[config.mk]
export PLATFORM = asap7
export DESIGN_NAME = atomrvcore_dccm_arbiter
export DESIGN_NICKNAME = d
export VERILOG_FILES = /design/src/rtl/atomrvcore_dccm_arbiter.sv
export SDC_FILE = /design/constraint.sdc
export NUM_CORES = 1
export LEC_CHECK = 0
export BUFFER_PORTS_ARGS = -buffer_cell BUFx2_ASAP7_75t_R
export CAP_MARGIN = 20
export CORE_MARGIN = 1
export CORE_UTILIZATION = 38
export CORNER = BC
export CTS_CLUSTER_SIZE = 40
export DETAILED_ROUTE_END_ITERATION = 6
export GPL_TIMING_DRIVEN = 1
export PLACE_DENSITY = 0.92
export SYNTH_ARGS = -nofsm -noshare
export SYNTH_HDL_FRONTEND = slang
export SYNTH_SLANG_ARGS = --single-unit
[constraint.sdc]
# times in ps, capacitances in fF
create_clock -name clk_i -period 335 [get_ports clk_i]
set_input_delay 33.5 -clock clk_i [delete_from_list [all_inputs] [get_ports clk_i]]
set_output_delay 33.5 -clock clk_i [all_outputs]
set_load 5 [all_outputs]
[src/rtl/atomrvcore_dccm_arbiter.sv]
// Two-requester DCCM port arbiter: core LSU (port 0) and debug/DMA (port 1), with port-1 bus lock.
// Optional port-1 anti-starvation priority is enabled by defining ATOMRV_DCCM_ARB_STARVE_EN.
module atomrvcore_dccm_arbiter #(
    parameter int unsigned DATAWIDTH    = 32,
    parameter int unsigned STARVE_LIMIT = 4
) (
    input  logic                 clk_i,
    input  logic                 rst_i,
    input  logic                 p0_req_i,
    input  logic                 p0_we_i,
    input  logic [DATAWIDTH-1:0] p0_addr_i,
    input  logic [DATAWIDTH-1:0] p0_wdata_i,
    input  logic                 p1_req_i,
    input  logic                 p1_we_i,
    input  logic [DATAWIDTH-1:0] p1_addr_i,
    input  logic [DATAWIDTH-1:0] p1_wdata_i,
    input  logic                 p1_lock_i,
    output logic                 p0_gnt_o,
    output logic                 p1_gnt_o,
    output logic                 p0_rvalid_o,
    output logic                 p1_rvalid_o,
    output logic [DATAWIDTH-1:0] p0_rdata_o,
    output logic [DATAWIDTH-1:0] p1_rdata_o,
    output logic [DATAWIDTH-1:0] dccm_addr_o,
    output logic                 dccm_dr_en_o,
    output logic                 dccm_dwr_en_o,
    output logic [DATAWIDTH-1:0] dccm_wdata_o,
    input  logic [DATAWIDTH-1:0] dccm_rdata_i
);

    if (STARVE_LIMIT < 1) begin : g_bad_limit
        $error("STARVE_LIMIT must be at least 1");
    end

    typedef enum logic {
        ARB   = 1'b0,
        LOCK1 = 1'b1
    } state_e;

    state_e state_q, state_d;
    logic   rd_pend_valid_q, rd_pend_valid_d;
    logic   rd_pend_owner_q, rd_pend_owner_d;
    logic   p1_prio;
    logic   p0_gnt, p1_gnt;

`ifdef ATOMRV_DCCM_ARB_STARVE_EN
    localparam int unsigned CNT_W = $clog2(STARVE_LIMIT + 1);
    localparam logic [CNT_W-1:0] CNT_MAX = CNT_W'(STARVE_LIMIT);

    logic [CNT_W-1:0] starve_cnt_q, starve_cnt_d;

    always_ff @(posedge clk_i or posedge rst_i) begin
        if (rst_i) begin
            starve_cnt_q <= '0;
        end else begin
            starve_cnt_q <= starve_cnt_d;
        end
    end

    // Counts only denied port-1 cycles; any grant or idle cycle restarts the window.
    always_comb begin
        starve_cnt_d = '0;
        if (p1_req_i && !p1_gnt) begin
            starve_cnt_d = (starve_cnt_q == CNT_MAX) ? CNT_MAX : starve_cnt_q + 1'b1;
        end
    end

    assign p1_prio = (starve_cnt_q == CNT_MAX);
`else
    assign p1_prio = 1'b0;
`endif

    // State register
    always_ff @(posedge clk_i or posedge rst_i) begin
        if (rst_i) begin
            state_q         <= ARB;
            rd_pend_valid_q <= 1'b0;
            rd_pend_owner_q <= 1'b0;
        end else begin
            state_q         <= state_d;
            rd_pend_valid_q <= rd_pend_valid_d;
            rd_pend_owner_q <= rd_pend_owner_d;
        end
    end

    // Arbitration: grants are suppressed while reset is held.
    always_comb begin
        p0_gnt = 1'b0;
        p1_gnt = 1'b0;
        if (!rst_i) begin
            if (state_q == LOCK1) begin
                p1_gnt = p1_req_i;
            end else if (p1_prio && p1_req_i) begin
                p1_gnt = 1'b1;
            end else if (p0_req_i) begin
                p0_gnt = 1'b1;
            end else begin
                p1_gnt = p1_req_i;
            end
        end
    end

    // Next-state logic
    always_comb begin
        state_d         = state_q;
        rd_pend_valid_d = (p0_gnt && !p0_we_i) || (p1_gnt && !p1_we_i);
        rd_pend_owner_d = p1_gnt;
        unique case (state_q)
            ARB: begin
                if (p1_gnt && p1_lock_i) begin
                    state_d = LOCK1;
                end
            end
            LOCK1: begin
                if (!p1_req_i || (p1_gnt && !p1_lock_i)) begin
                    state_d = ARB;
                end
            end
            default: state_d = ARB;
        endcase
    end

    // Output logic
    always_comb begin
        p0_gnt_o      = p0_gnt;
        p1_gnt_o      = p1_gnt;
        dccm_addr_o   = '0;
        dccm_wdata_o  = '0;
        dccm_dr_en_o  = 1'b0;
        dccm_dwr_en_o = 1'b0;
        if (p0_gnt) begin
            dccm_addr_o   = p0_addr_i;
            dccm_wdata_o  = p0_wdata_i;
            dccm_dr_en_o  = !p0_we_i;
            dccm_dwr_en_o = p0_we_i;
        end else if (p1_gnt) begin
            dccm_addr_o   = p1_addr_i;
            dccm_wdata_o  = p1_wdata_i;
            dccm_dr_en_o  = !p1_we_i;
            dccm_dwr_en_o = p1_we_i;
        end
        p0_rvalid_o = rd_pend_valid_q && !rd_pend_owner_q;
        p1_rvalid_o = rd_pend_valid_q && rd_pend_owner_q;
        p0_rdata_o  = p0_rvalid_o ? dccm_rdata_i : '0;
        p1_rdata_o  = p1_rvalid_o ? dccm_rdata_i : '0;
    end

endmodule

# After elaboration in Yosys (flattened, before gate mapping)
# Index checks and enable logic that the tools add are counted.
# Widths: inputs -> output; s select.
[word_totals]
register_bits = 3
latchBits = 0
ram_bits = 0
romBits = 0
in_bits = 167
elab_cells = 36
mem_count = 0
[classes]
addsub = 0
mul = 0
div_mod_pow = 0
order_cmp = 0
n_eq_ne = 0
shifts = 0
mux = 19
bitwise = 1
n_reduce_logical = 13
[op_table]
columns = ["op", "n"]
rows = [
  ["$mux 32", 6],
  ["$mux 1", 12],
  ["$logic_and 1x1->1", 6],
  ["$logic_not 1->1", 5],
  ["$logic_or 1x1->1", 2],
  ["$pmux 1 s2", 1],
  ["$not 1->1", 1],
]

# Depth between registers and ports, before layout
# Gate-level depths: netlist of the first run.
[depth]
depth_word = 7
depth_mapped = 5
depth_no_buf = 3

# Worst setup path after synthesis of the first run
# Ideal clock, no wire load.
[synth_timing]
kind = "register to output"
from = "register state_q"
to = "output port dccm_wdata_o[14]"
t_arrival_ps = 143.0
path_slack_ps = 158.5
path_stages_with_launch = 6
path_buffers = 2
path_cell_list = "DFFASRHQNx1 NAND2x2 BUFx4f BUFx6f AND3x1 OA21x2"
[synth_between]
elab_chain_cells = 4
word_cells_on_any_way = 6
[synth_lines]
columns = ["item", "line_no", "rtl"]
rows = [
  ["start: declaration", "40", "state_e state_q, state_d;"],
  ["start signal: assignment", "80", "state_q <= state_d;"],
  ["$mux 1", "91", "if (state_q == LOCK1) begin"],
  ["$mux 1", "90", "if (!rst_i) begin"],
  ["$mux 32", "136", "end else if (p1_gnt) begin"],
  ["$mux 32 *", "131", "if (p0_gnt) begin"],
  ["end: declaration", "27", "output logic [DATAWIDTH-1:0] dccm_wdata_o,"],
]
# Every way passes the cells marked *; elsewhere a longest branch is shown, timed or not.

# Worst setup path after layout of the first run
[layout_timing]
from = "register state_q"
to = "output port dccm_wdata_o[23]"
# Same word-level chain as after synthesis.

==> results of run 1 <==
## cell families after synthesis
family	synth area share
compound gates	0.234
buf+inv	0.133
flops	0.0382
other cells	0.00147
simple gates	0.593
## final cells by class
type                    count  share of cell area
flip-flops and latches      3              0.0224
tie cells                   3             0.00259
well taps                  64              0.0368
repair buffers            306               0.444
clock buffers               4             0.00575
inverters                   4             0.00345
multi-input cells         269               0.485
## worst min-delay path by stage
stage / startpoint / endpoint / slack [ps] / cells after the start
after detailed placement: p1_lock_i / state_q / 57 / 2
after floorplan: p1_lock_i / state_q / 44 / 1
after CTS: p1_lock_i / state_q / 29 / 2
final: p1_lock_i / state_q / 30 / 2
after global routing: p1_lock_i / state_q / 29 / 2
after global placement: p1_lock_i / state_q / 57 / 2
## flip-flops by register name, summed over array words and instances (netlist names)
register / flops
rd_pend_owner_q: 1
rd_pend_valid_q: 1
state_q: 1
## critical path: stages (launching register included)
cell,delay [ps]
DFFASRHQNx1,47
NAND2x2,50
BUFx6f,35
AND3x1,21
OA21x2,16
BUFx2,19
## metal layers
| metal | GRT usage | vias up |
|---|---|---|
| M7 | 0 | - |
| M6 | 0 | 0 |
| M5 | 0.0813 | 0 |
| M4 | 0.113 | 126 |
| M3 | 0.220 | 485 |
| M2 | 0.243 | 2151 |
| M1 | - | 1711 |
## cell usage in the layout (no fill, tap or decap)
cell type	Yosys	routed
OA21x2	66	66
AND2x2	1	1
OA211x2	1	1
BUFx2	40	304
OAI21x1	1	1
TIEHIx1	1	3
DFFASRHQNx1	3	3
BUFx3	7	4
INVx1	4	4
BUFx6f	1	2
AND3x1	196	196
NAND2x2	1	1
NOR2x1	3	3
## metrics by stage
| stage | std cells | area (sq um) | power, uW |
|---|---|---|---|
| after floorplan | 328 | 29.8 | 157 |
| after global placement | 649 | 50.4 | 231 |
| after detailed placement | 649 | 50.4 | 233 |
| after CTS | 653 | 50.7 | 257 |
| after global routing | 653 | 50.7 | 266 |
| final | 653 | 50.7 | 257 |
## power groups by stage
| stage | sequential, uW | clock, uW | combinational, uW |
|---|---|---|---|
| global placement | 10.4 | 0 | 221 |
| floorplan | 10.4 | 0 | 147 |
| global route | 10.4 | 24.7 | 231 |
| finish | 10.3 | 22.9 | 224 |
| detailed placement | 10.5 | 0 | 223 |
| CTS | 10.3 | 23.6 | 223 |
==> results.sh, run 1 <==
export IMPL_cts_path_max_buffers=2
export IMPL_crit_path_start_kind="flop"
export IMPL_core_sq_um=76.0
export IMPL_async_flop_share=1.00
export IMPL_yosysMostFrequentCell="AND3x1"
export IMPL_start_util=0.391
export IMPL_hold_viol=0
export IMPL_firstDrtPassIters=4
export IMPL_syn2layout_area_growth_pct=70.5
export IMPL_grt_pass1_vias=4103
export IMPL_ctsResizeCount=0
export IMPL_cap_violations=0
export IMPL_die_y_microns=10.8
export IMPL_cp_max_fo=43
export IMPL_finalClockSkew_ps=0.762
export IMPL_cts_setup_buffers=0
export IMPL_wl_m4_microns=299
export IMPL_ys_ff_latch=3
export IMPL_yosysSeqAreaShare=0.0382
export IMPL_ios=301
export IMPL_root_buffer="BUFx2"
export IMPL_slew_headroom=0.447
export IMPL_grt_start_max_net_pins=69
export IMPL_grt_overflow=0
export IMPL_dr_wl_m3_microns=549
export IMPL_fin_crit_sh=0.793
export IMPL_multi_input_area_sq_um=24.6
export IMPL_wire_per_inst_microns=2.08
export IMPL_grt_pass1_wl_microns=2050
export IMPL_setup_viol_count_final=0
export IMPL_yosys_area_top_type="AND3x1"
export IMPL_worstSetupEndpointType="output port"
export IMPL_grtUsageTotal=0.132
export IMPL_p_comb_frac=0.871
export IMPL_cts_tree="built"
export IMPL_clkPwrFrac=0.089
export IMPL_die_area_sq_um=118
export IMPL_ys_types=14
export IMPL_yosys_area_top_type_share=0.576
export IMPL_hp_class="primary input to flop"
export IMPL_antenna_cells=0
export IMPL_drive_above_1_share=0.643
export IMPL_rr_worst_depth=3
export IMPL_holdWs_ps=29.8
export IMPL_timing_worst_setup_path_type="flop to output port"
export IMPL_m2_length_microns=377
export IMPL_synth_area_per_cell_sq_um=0.0913
export IMPL_power_density_nw_per_um2=5070
export IMPL_rsz0062_at_grt="no"
export IMPL_setup_worst_path_start="state_q"
export IMPL_internal_power_uw=132
export IMPL_synth_ff_type="DFFASRHQNx1"
export IMPL_syn_area_sq_um=29.8
export IMPL_dp_slack_ps=103
export IMPL_dp_final_hpwl_microns=1110
export IMPL_swShare=0.488
export IMPL_endpoint="dccm_wdata_o[23]"
export IMPL_clock_fmax_mhz=3760
export IMPL_ys_top_cells_by_area="AND3x1 58%, OA21x2 23%, BUFx2 9.8%"
export IMPL_setup_ws_ps=69.3
export IMPL_synth_cells=326
export IMPL_critPathArrivalTime_ps=232
export IMPL_synth_common_cells="196 x AND3x1, 66 x OA21x2, 40 x BUFx2"
export IMPL_rrSetupSlack_ps=163
export IMPL_cp_required_ps=302
export IMPL_final_antenna_net_count=0
export IMPL_fin_tns_setup_ps=0
export IMPL_wl_microns=1360
export IMPL_worst_pin_slew_ps=177
export IMPL_regArea_sq_um=1.14
export IMPL_numCtsBuffers=3
export IMPL_peakVddDrop_mv=1.34
export IMPL_synth_warnings=1
export IMPL_ctsHoldBuffers=0
export IMPL_place_gp_congestion=0.602
export IMPL_portBuffers=300
export IMPL_leakagePower_uw=0.0350
export IMPL_p_switching_uw=125
export IMPL_cts_sinks=3
export IMPL_cts_max_level=1
export IMPL_clkTransAtPathRegs_ps=7
export IMPL_vias=4473
export IMPL_chipWidth_microns=10.8
export IMPL_fin_nets=757
export IMPL_slew_viol_final=0
export IMPL_status="completed"
export IMPL_num_rows=32
export IMPL_r2r_end="state_q"
export IMPL_drc=0
export IMPL_min_period_ps=266
export IMPL_n_fill_cell=443
export IMPL_viasPerCell=6.85
export IMPL_dr_max_layer_used="M5"
export IMPL_clock_latency_ps=25
export IMPL_fin_util=0.667
export IMPL_pwr_share_seq=0.040
export IMPL_reg2reg_from="state_q"
export IMPL_drtIter0Drc=182
Note: power is estimated with default switching activity, not from simulation.
==> inputs of run 2 (changes only) <==
CORE_UTILIZATION = 35   (was 38)
PLACE_DENSITY = 0.86   (was 0.92)
clock period = 250 ps   (was 335 ps; I/O delays follow)
==> run 2 against run 1 <==
Critical path depth fell by 1. First-iteration DRC count fell by 45%. Final cell count rose by 1.4%. Via count fell by 0.51%. Power rose by 35%. Clock power rose by 33%. Sequential share of layout area barely moved. Utilization fell by 3.7 points. Setup slack got worse by 69 ps. Count of clock-buffer cells in the layout did not move. Sequential power rose by 34%. Sequential cell count did not move. Highest routed layer unchanged.
==> results.sh, run 2 (same netlist as run 1, synthesis figures left out) <==
export IMPL_drive_above_1_share=0.648
export IMPL_start_util=0.364
export IMPL_pwr_share_seq=0.040
export IMPL_slew_headroom=0.521
export IMPL_setup_viol_count_final=0
export IMPL_die_y_microns=11.2
export IMPL_cts_sinks=3
export IMPL_swShare=0.486
export IMPL_syn2layout_area_growth_pct=73.1
export IMPL_cp_required_ps=225
export IMPL_antenna_cells=0
export IMPL_ios=301
export IMPL_cp_max_fo=66
export IMPL_p_comb_frac=0.872
export IMPL_die_area_sq_um=126
export IMPL_portBuffers=300
export IMPL_cap_violations=0
export IMPL_rsz0062_at_grt="no"
export IMPL_num_rows=33
export IMPL_firstDrtPassIters=4
export IMPL_viasPerCell=6.72
export IMPL_dp_slack_ps=42.6
export IMPL_finalClockSkew_ps=0.935
export IMPL_grt_start_max_net_pins=67
export IMPL_instances_no_fill=662
export IMPL_worstSetupEndpointType="output port"
export IMPL_ctsResizeCount=0
export IMPL_cts_setup_buffers=0
export IMPL_fin_crit_sh=0.997
export IMPL_clkTransAtPathRegs_ps=7
export IMPL_worst_pin_slew_ps=153
export IMPL_core_sq_um=81.8
export IMPL_reg_top3="rd_pend_owner_q: 1 flops, rd_pend_valid_q: 1 flops, state_q: 1 flops"
export IMPL_wire_per_inst_microns=2.02
export IMPL_n_fill_cell=462
export IMPL_root_buffer="BUFx2"
export IMPL_cts_max_level=1
export IMPL_hold_viol=0
export IMPL_slew_viol_final=0
export IMPL_clock_fmax_mhz=4010
export IMPL_power_density_nw_per_um2=6730
export IMPL_place_gp_congestion=0.672
export IMPL_place_inst=658
export IMPL_grtUsageTotal=0.121
export IMPL_grt_overflow=0
export IMPL_fin_tns_setup_ps=0
export IMPL_critPathArrivalTime_ps=224
export IMPL_clock_latency_ps=25
export IMPL_leakagePower_uw=0.0356
export IMPL_drc=0
export IMPL_p_switching_uw=168
export IMPL_setup_ws_ps=0.812
export IMPL_vias=4450
export IMPL_cts_path_max_buffers=2
export IMPL_timing_worst_setup_path_type="flop to output port"
export IMPL_hp_class="primary input to flop"
export IMPL_grt_pass1_wl_microns=2010
export IMPL_min_period_ps=249
export IMPL_peakVddDrop_mv=1.96
export IMPL_final_antenna_net_count=0
export IMPL_clkPwrFrac=0.088
export IMPL_ctsHoldBuffers=0
export IMPL_grt_pass1_vias=4160
export IMPL_fin_nets=764
export IMPL_design_power_total_uw=346
export IMPL_numCtsBuffers=3
export IMPL_wl_microns=1340
export IMPL_crit_path_start_kind="flop"
export IMPL_internal_power_uw=178
export IMPL_final_common_cell="BUFx2"
export IMPL_dp_final_hpwl_microns=1110
export IMPL_layout_common_cells="304 x BUFx2, 196 x AND3x1, 66 x OA21x2, 9 x BUFx3"
export IMPL_cts_tree="built"
export IMPL_chipWidth_microns=11.2
export IMPL_drtIter0Drc=100
export IMPL_status="completed"
[run 2: cell types whose count changed in the layout (fill, tap and decap cells not counted)]
| cell | previous run | this run |
|---|---|---|
| BUFx6f | 2 | 4 |
| BUFx3 | 4 | 9 |
[run 2: power by group through the flow]
| stage | Clock, uW | Combinational [uW] | Sequential (uW) |
|---|---|---|---|
| floorplan | 0 | 197 | 14.0 |
| global placement | 0 | 299 | 14.0 |
| detailed placement | 0 | 301 | 14.0 |
| CTS | 30.9 | 302 | 13.8 |
| global route | 32.6 | 312 | 13.9 |
| finish | 30.5 | 302 | 13.8 |
[run 2: cell type report]
| cell class | instances | area [sq um] | share of cell area |
|---|---|---|---|
| tie cells | 3 | 0.131 | 0.00255 |
| flip-flops and latches | 3 | 1.14 | 0.0221 |
| inverters | 4 | 0.175 | 0.00340 |
| clock buffers | 4 | 0.292 | 0.00566 |
| repair buffers | 313 | 23.2 | 0.451 |
| well taps | 66 | 1.92 | 0.0374 |
| multi-input cells | 269 | 24.6 | 0.478 |
[run 2: per-stage QoR]
stage | hold WS, ps | utilization | area [sq um]
2_1_floorplan | 35.1 | - | 29.8
3_3_place_gp | 46.8 | 0.626 | 51.2
3_5_place_dp | 47.6 | 0.626 | 51.2
4_1_cts | 20.1 | 0.630 | 51.5
5_1_grt | 19.5 | 0.630 | 51.5
6_report | 20.4 | 0.630 | 51.5
[run 2: worst max-delay path: stages (launching register included)]
cell	delay, ps
DFFASRHQNx1	47
BUFx3	48
AND3x1	34
OA21x2	17
BUFx2	19
[run 2: path summary, 6_finish.rpt]
kind,slack (ps),start,cells after the start,endpoint
min in group asynchronous,59,rst_i,3,state_q
setup reg to reg,84,state_q,4,rd_pend_valid_q
max in group asynchronous,171,rst_i,3,rd_pend_owner_q
setup / recovery,0.8,state_q,4,dccm_wdata_o[16]
hold / removal,20,p1_lock_i,2,state_q
hold reg to reg,101,state_q,3,rd_pend_owner_q
[run 2: per-layer routing]
layer  routed length [microns]  track usage
M7                           0            0
M6                           0            0
M5                         116       0.0580
M4                         335        0.113
M3                         539        0.211
M2                         343        0.220
==> inputs of run 3 (changes only) <==
CORE_UTILIZATION = 25   (was 35)
PLACE_DENSITY = 0.66   (was 0.86)
==> run 3 against run 2 <==
Wire length up 3.2%. Non-clock buffer count fell by 1. Power up 3.8%. Sequential power about the same. Worst hold slack worse by 7.8 ps. Clock power is 42% higher. Global-route usage fell by 2.9 points. Sequential cell count is the same. First-iteration DRC count shrank 51%. Register-to-register slack better by 4 ps. Clock skew down 0.40 ps.
==> results.sh, run 3 (same netlist as run 1, synthesis figures left out) <==
export IMPL_clkTransAtPathRegs_ps=8
export IMPL_dp_final_hpwl_microns=1120
export IMPL_wl_microns=1380
export IMPL_clock_fmax_mhz=4070
export IMPL_numCtsBuffers=3
export IMPL_cts_sinks=3
export IMPL_peakVddDrop_mv=1.72
export IMPL_final_antenna_net_count=0
export IMPL_antenna_cells=0
export IMPL_crit_path_start_kind="flop"
export IMPL_vias=4463
export IMPL_cts_path_max_buffers=2
export IMPL_die_area_sq_um=167
export IMPL_hp_class="primary input to flop"
export IMPL_n_fill_cell=651
export IMPL_grt_start_max_net_pins=67
export IMPL_slew_headroom=0.590
export IMPL_start_util=0.254
export IMPL_portBuffers=300
export IMPL_fin_tns_setup_ps=0
export IMPL_cts_max_level=1
export IMPL_slew_viol_final=0
export IMPL_core_sq_um=117
export IMPL_cp_max_fo=66
export IMPL_crit_buf_inv=2
export IMPL_design_power_total_uw=359
export IMPL_clock_latency_ps=33
export IMPL_worstSetupEndpointType="output port"
export IMPL_finalClockSkew_ps=0.539
export IMPL_stdcell_area_sq_um=52.0
export IMPL_fin_crit_sh=0.982
export IMPL_rsz0062_at_grt="no"
export IMPL_slowest_delay_ps=51
export IMPL_postPlaceCellArea_sq_um=51.6
export IMPL_critical_path_top_delay_family="buffers and inverters"
export IMPL_cts_tree="built"
export IMPL_crit_chain="BUFx4 -> AND3x1 -> OA21x2 -> BUFx2"
export IMPL_leakagePower_uw=0.0358
export IMPL_multi_input_area_sq_um=24.6
export IMPL_setup_viol_count_final=0
export IMPL_status="completed"
export IMPL_place_inst=671
export IMPL_instances_no_fill=675
export IMPL_grt_overflow=0
export IMPL_layout_common_cells="301 x BUFx2, 196 x AND3x1, 66 x OA21x2, 6 x BUFx3, 5 x BUFx6f"
export IMPL_grt_pass1_vias=4321
export IMPL_num_rows=40
export IMPL_drtIter0Drc=49
export IMPL_viasPerCell=6.61
export IMPL_grt_pass1_wl_microns=2050
export IMPL_final_common_cell="BUFx2"
export IMPL_cap_violations=0
export IMPL_power_density_nw_per_um2=6910
export IMPL_place_gp_congestion=0.602
export IMPL_cp_required_ps=225
export IMPL_drive_above_1_share=0.647
export IMPL_fin_nets=763
export IMPL_worst_path_stages=4
export IMPL_ios=301
export IMPL_holdPathStages=2
export IMPL_rr_worst_depth=4
export IMPL_root_buffer="BUFx4"
export IMPL_regArea_sq_um=1.14
export IMPL_hold_viol=0
export IMPL_drc=0
export IMPL_critPathArrivalTime_ps=221
export IMPL_timing_worst_setup_path_type="flop to output port"
export IMPL_fin_util=0.444
export IMPL_worst_pin_slew_ps=131
export IMPL_slowest_stage="BUFx4"
export IMPL_reg_top3="rd_pend_owner_q: 1 flops, rd_pend_valid_q: 1 flops, state_q: 1 flops"
export IMPL_grtUsageTotal=0.0923
export IMPL_die_y_microns=12.9
export IMPL_min_period_ps=246
export IMPL_syn2layout_area_growth_pct=74.7
export IMPL_chipWidth_microns=12.9
export IMPL_wire_per_inst_microns=2.04
export IMPL_firstDrtPassIters=4
export IMPL_ctsHoldBuffers=0
-- run 3: changes by cell type in the layout (fill, tap and decap cells not counted) --
cell	delta
BUFx4	+4
BUFx2	-3
BUFx3	-3
BUFx6f	+1
-- run 3: through the flow --
stage	worst slack, ps	hold slack, ps
2_1_floorplan	82.0	35.1
3_3_place_gp	43.1	47.6
3_5_place_dp	41.9	47.6
4_1_cts	5.75	12.6
5_1_grt	0.985	12.6
6_report	4.39	12.7
-- run 3: per-layer routing --
metal | up-vias | global-route usage | wire length (microns)
M1 | 1723 | - | -
M2 | 2134 | 0.169 | 404
M3 | 453 | 0.171 | 570
M4 | 147 | 0.0714 | 278
M5 | 4 | 0.0467 | 123
M6 | 2 | 0 | 0
M7 | - | 0 | 0
-- run 3: path summary, 6_finish.rpt --
path                            from         endpoint  slack [ps]
min in group asynchronous      rst_i          state_q          20
max in group asynchronous      rst_i  rd_pend_valid_q         217
max reg2reg                  state_q  rd_pend_valid_q          88
max                          state_q   dccm_addr_o[3]           4
min reg2reg                  state_q  rd_pend_owner_q          95
min                        p1_lock_i          state_q          13
-- run 3: area by class of cell --
type,count,share of cell area
inverters,4,0.00337
multi-input cells,269,0.473
repair buffers,312,0.447
well taps,80,0.0449
flip-flops and latches,3,0.0219
clock buffers,4,0.00729
tie cells,3,0.00252
-- run 3: what timing repair did --
action / in CTS / in global routing
setup buffers: 0 / 0
endpoints found under the setup margin: 0 / 24
resized for setup: 0 / 1
-- run 3: report_power, final --
part	total [uW]	switching, uW	internal, uW	leakage [uW]
combinational	302	158	144	0.0352
sequential	13.8	0.798	13.0	0.000318
clock	43.4	9.97	33.4	0.000272
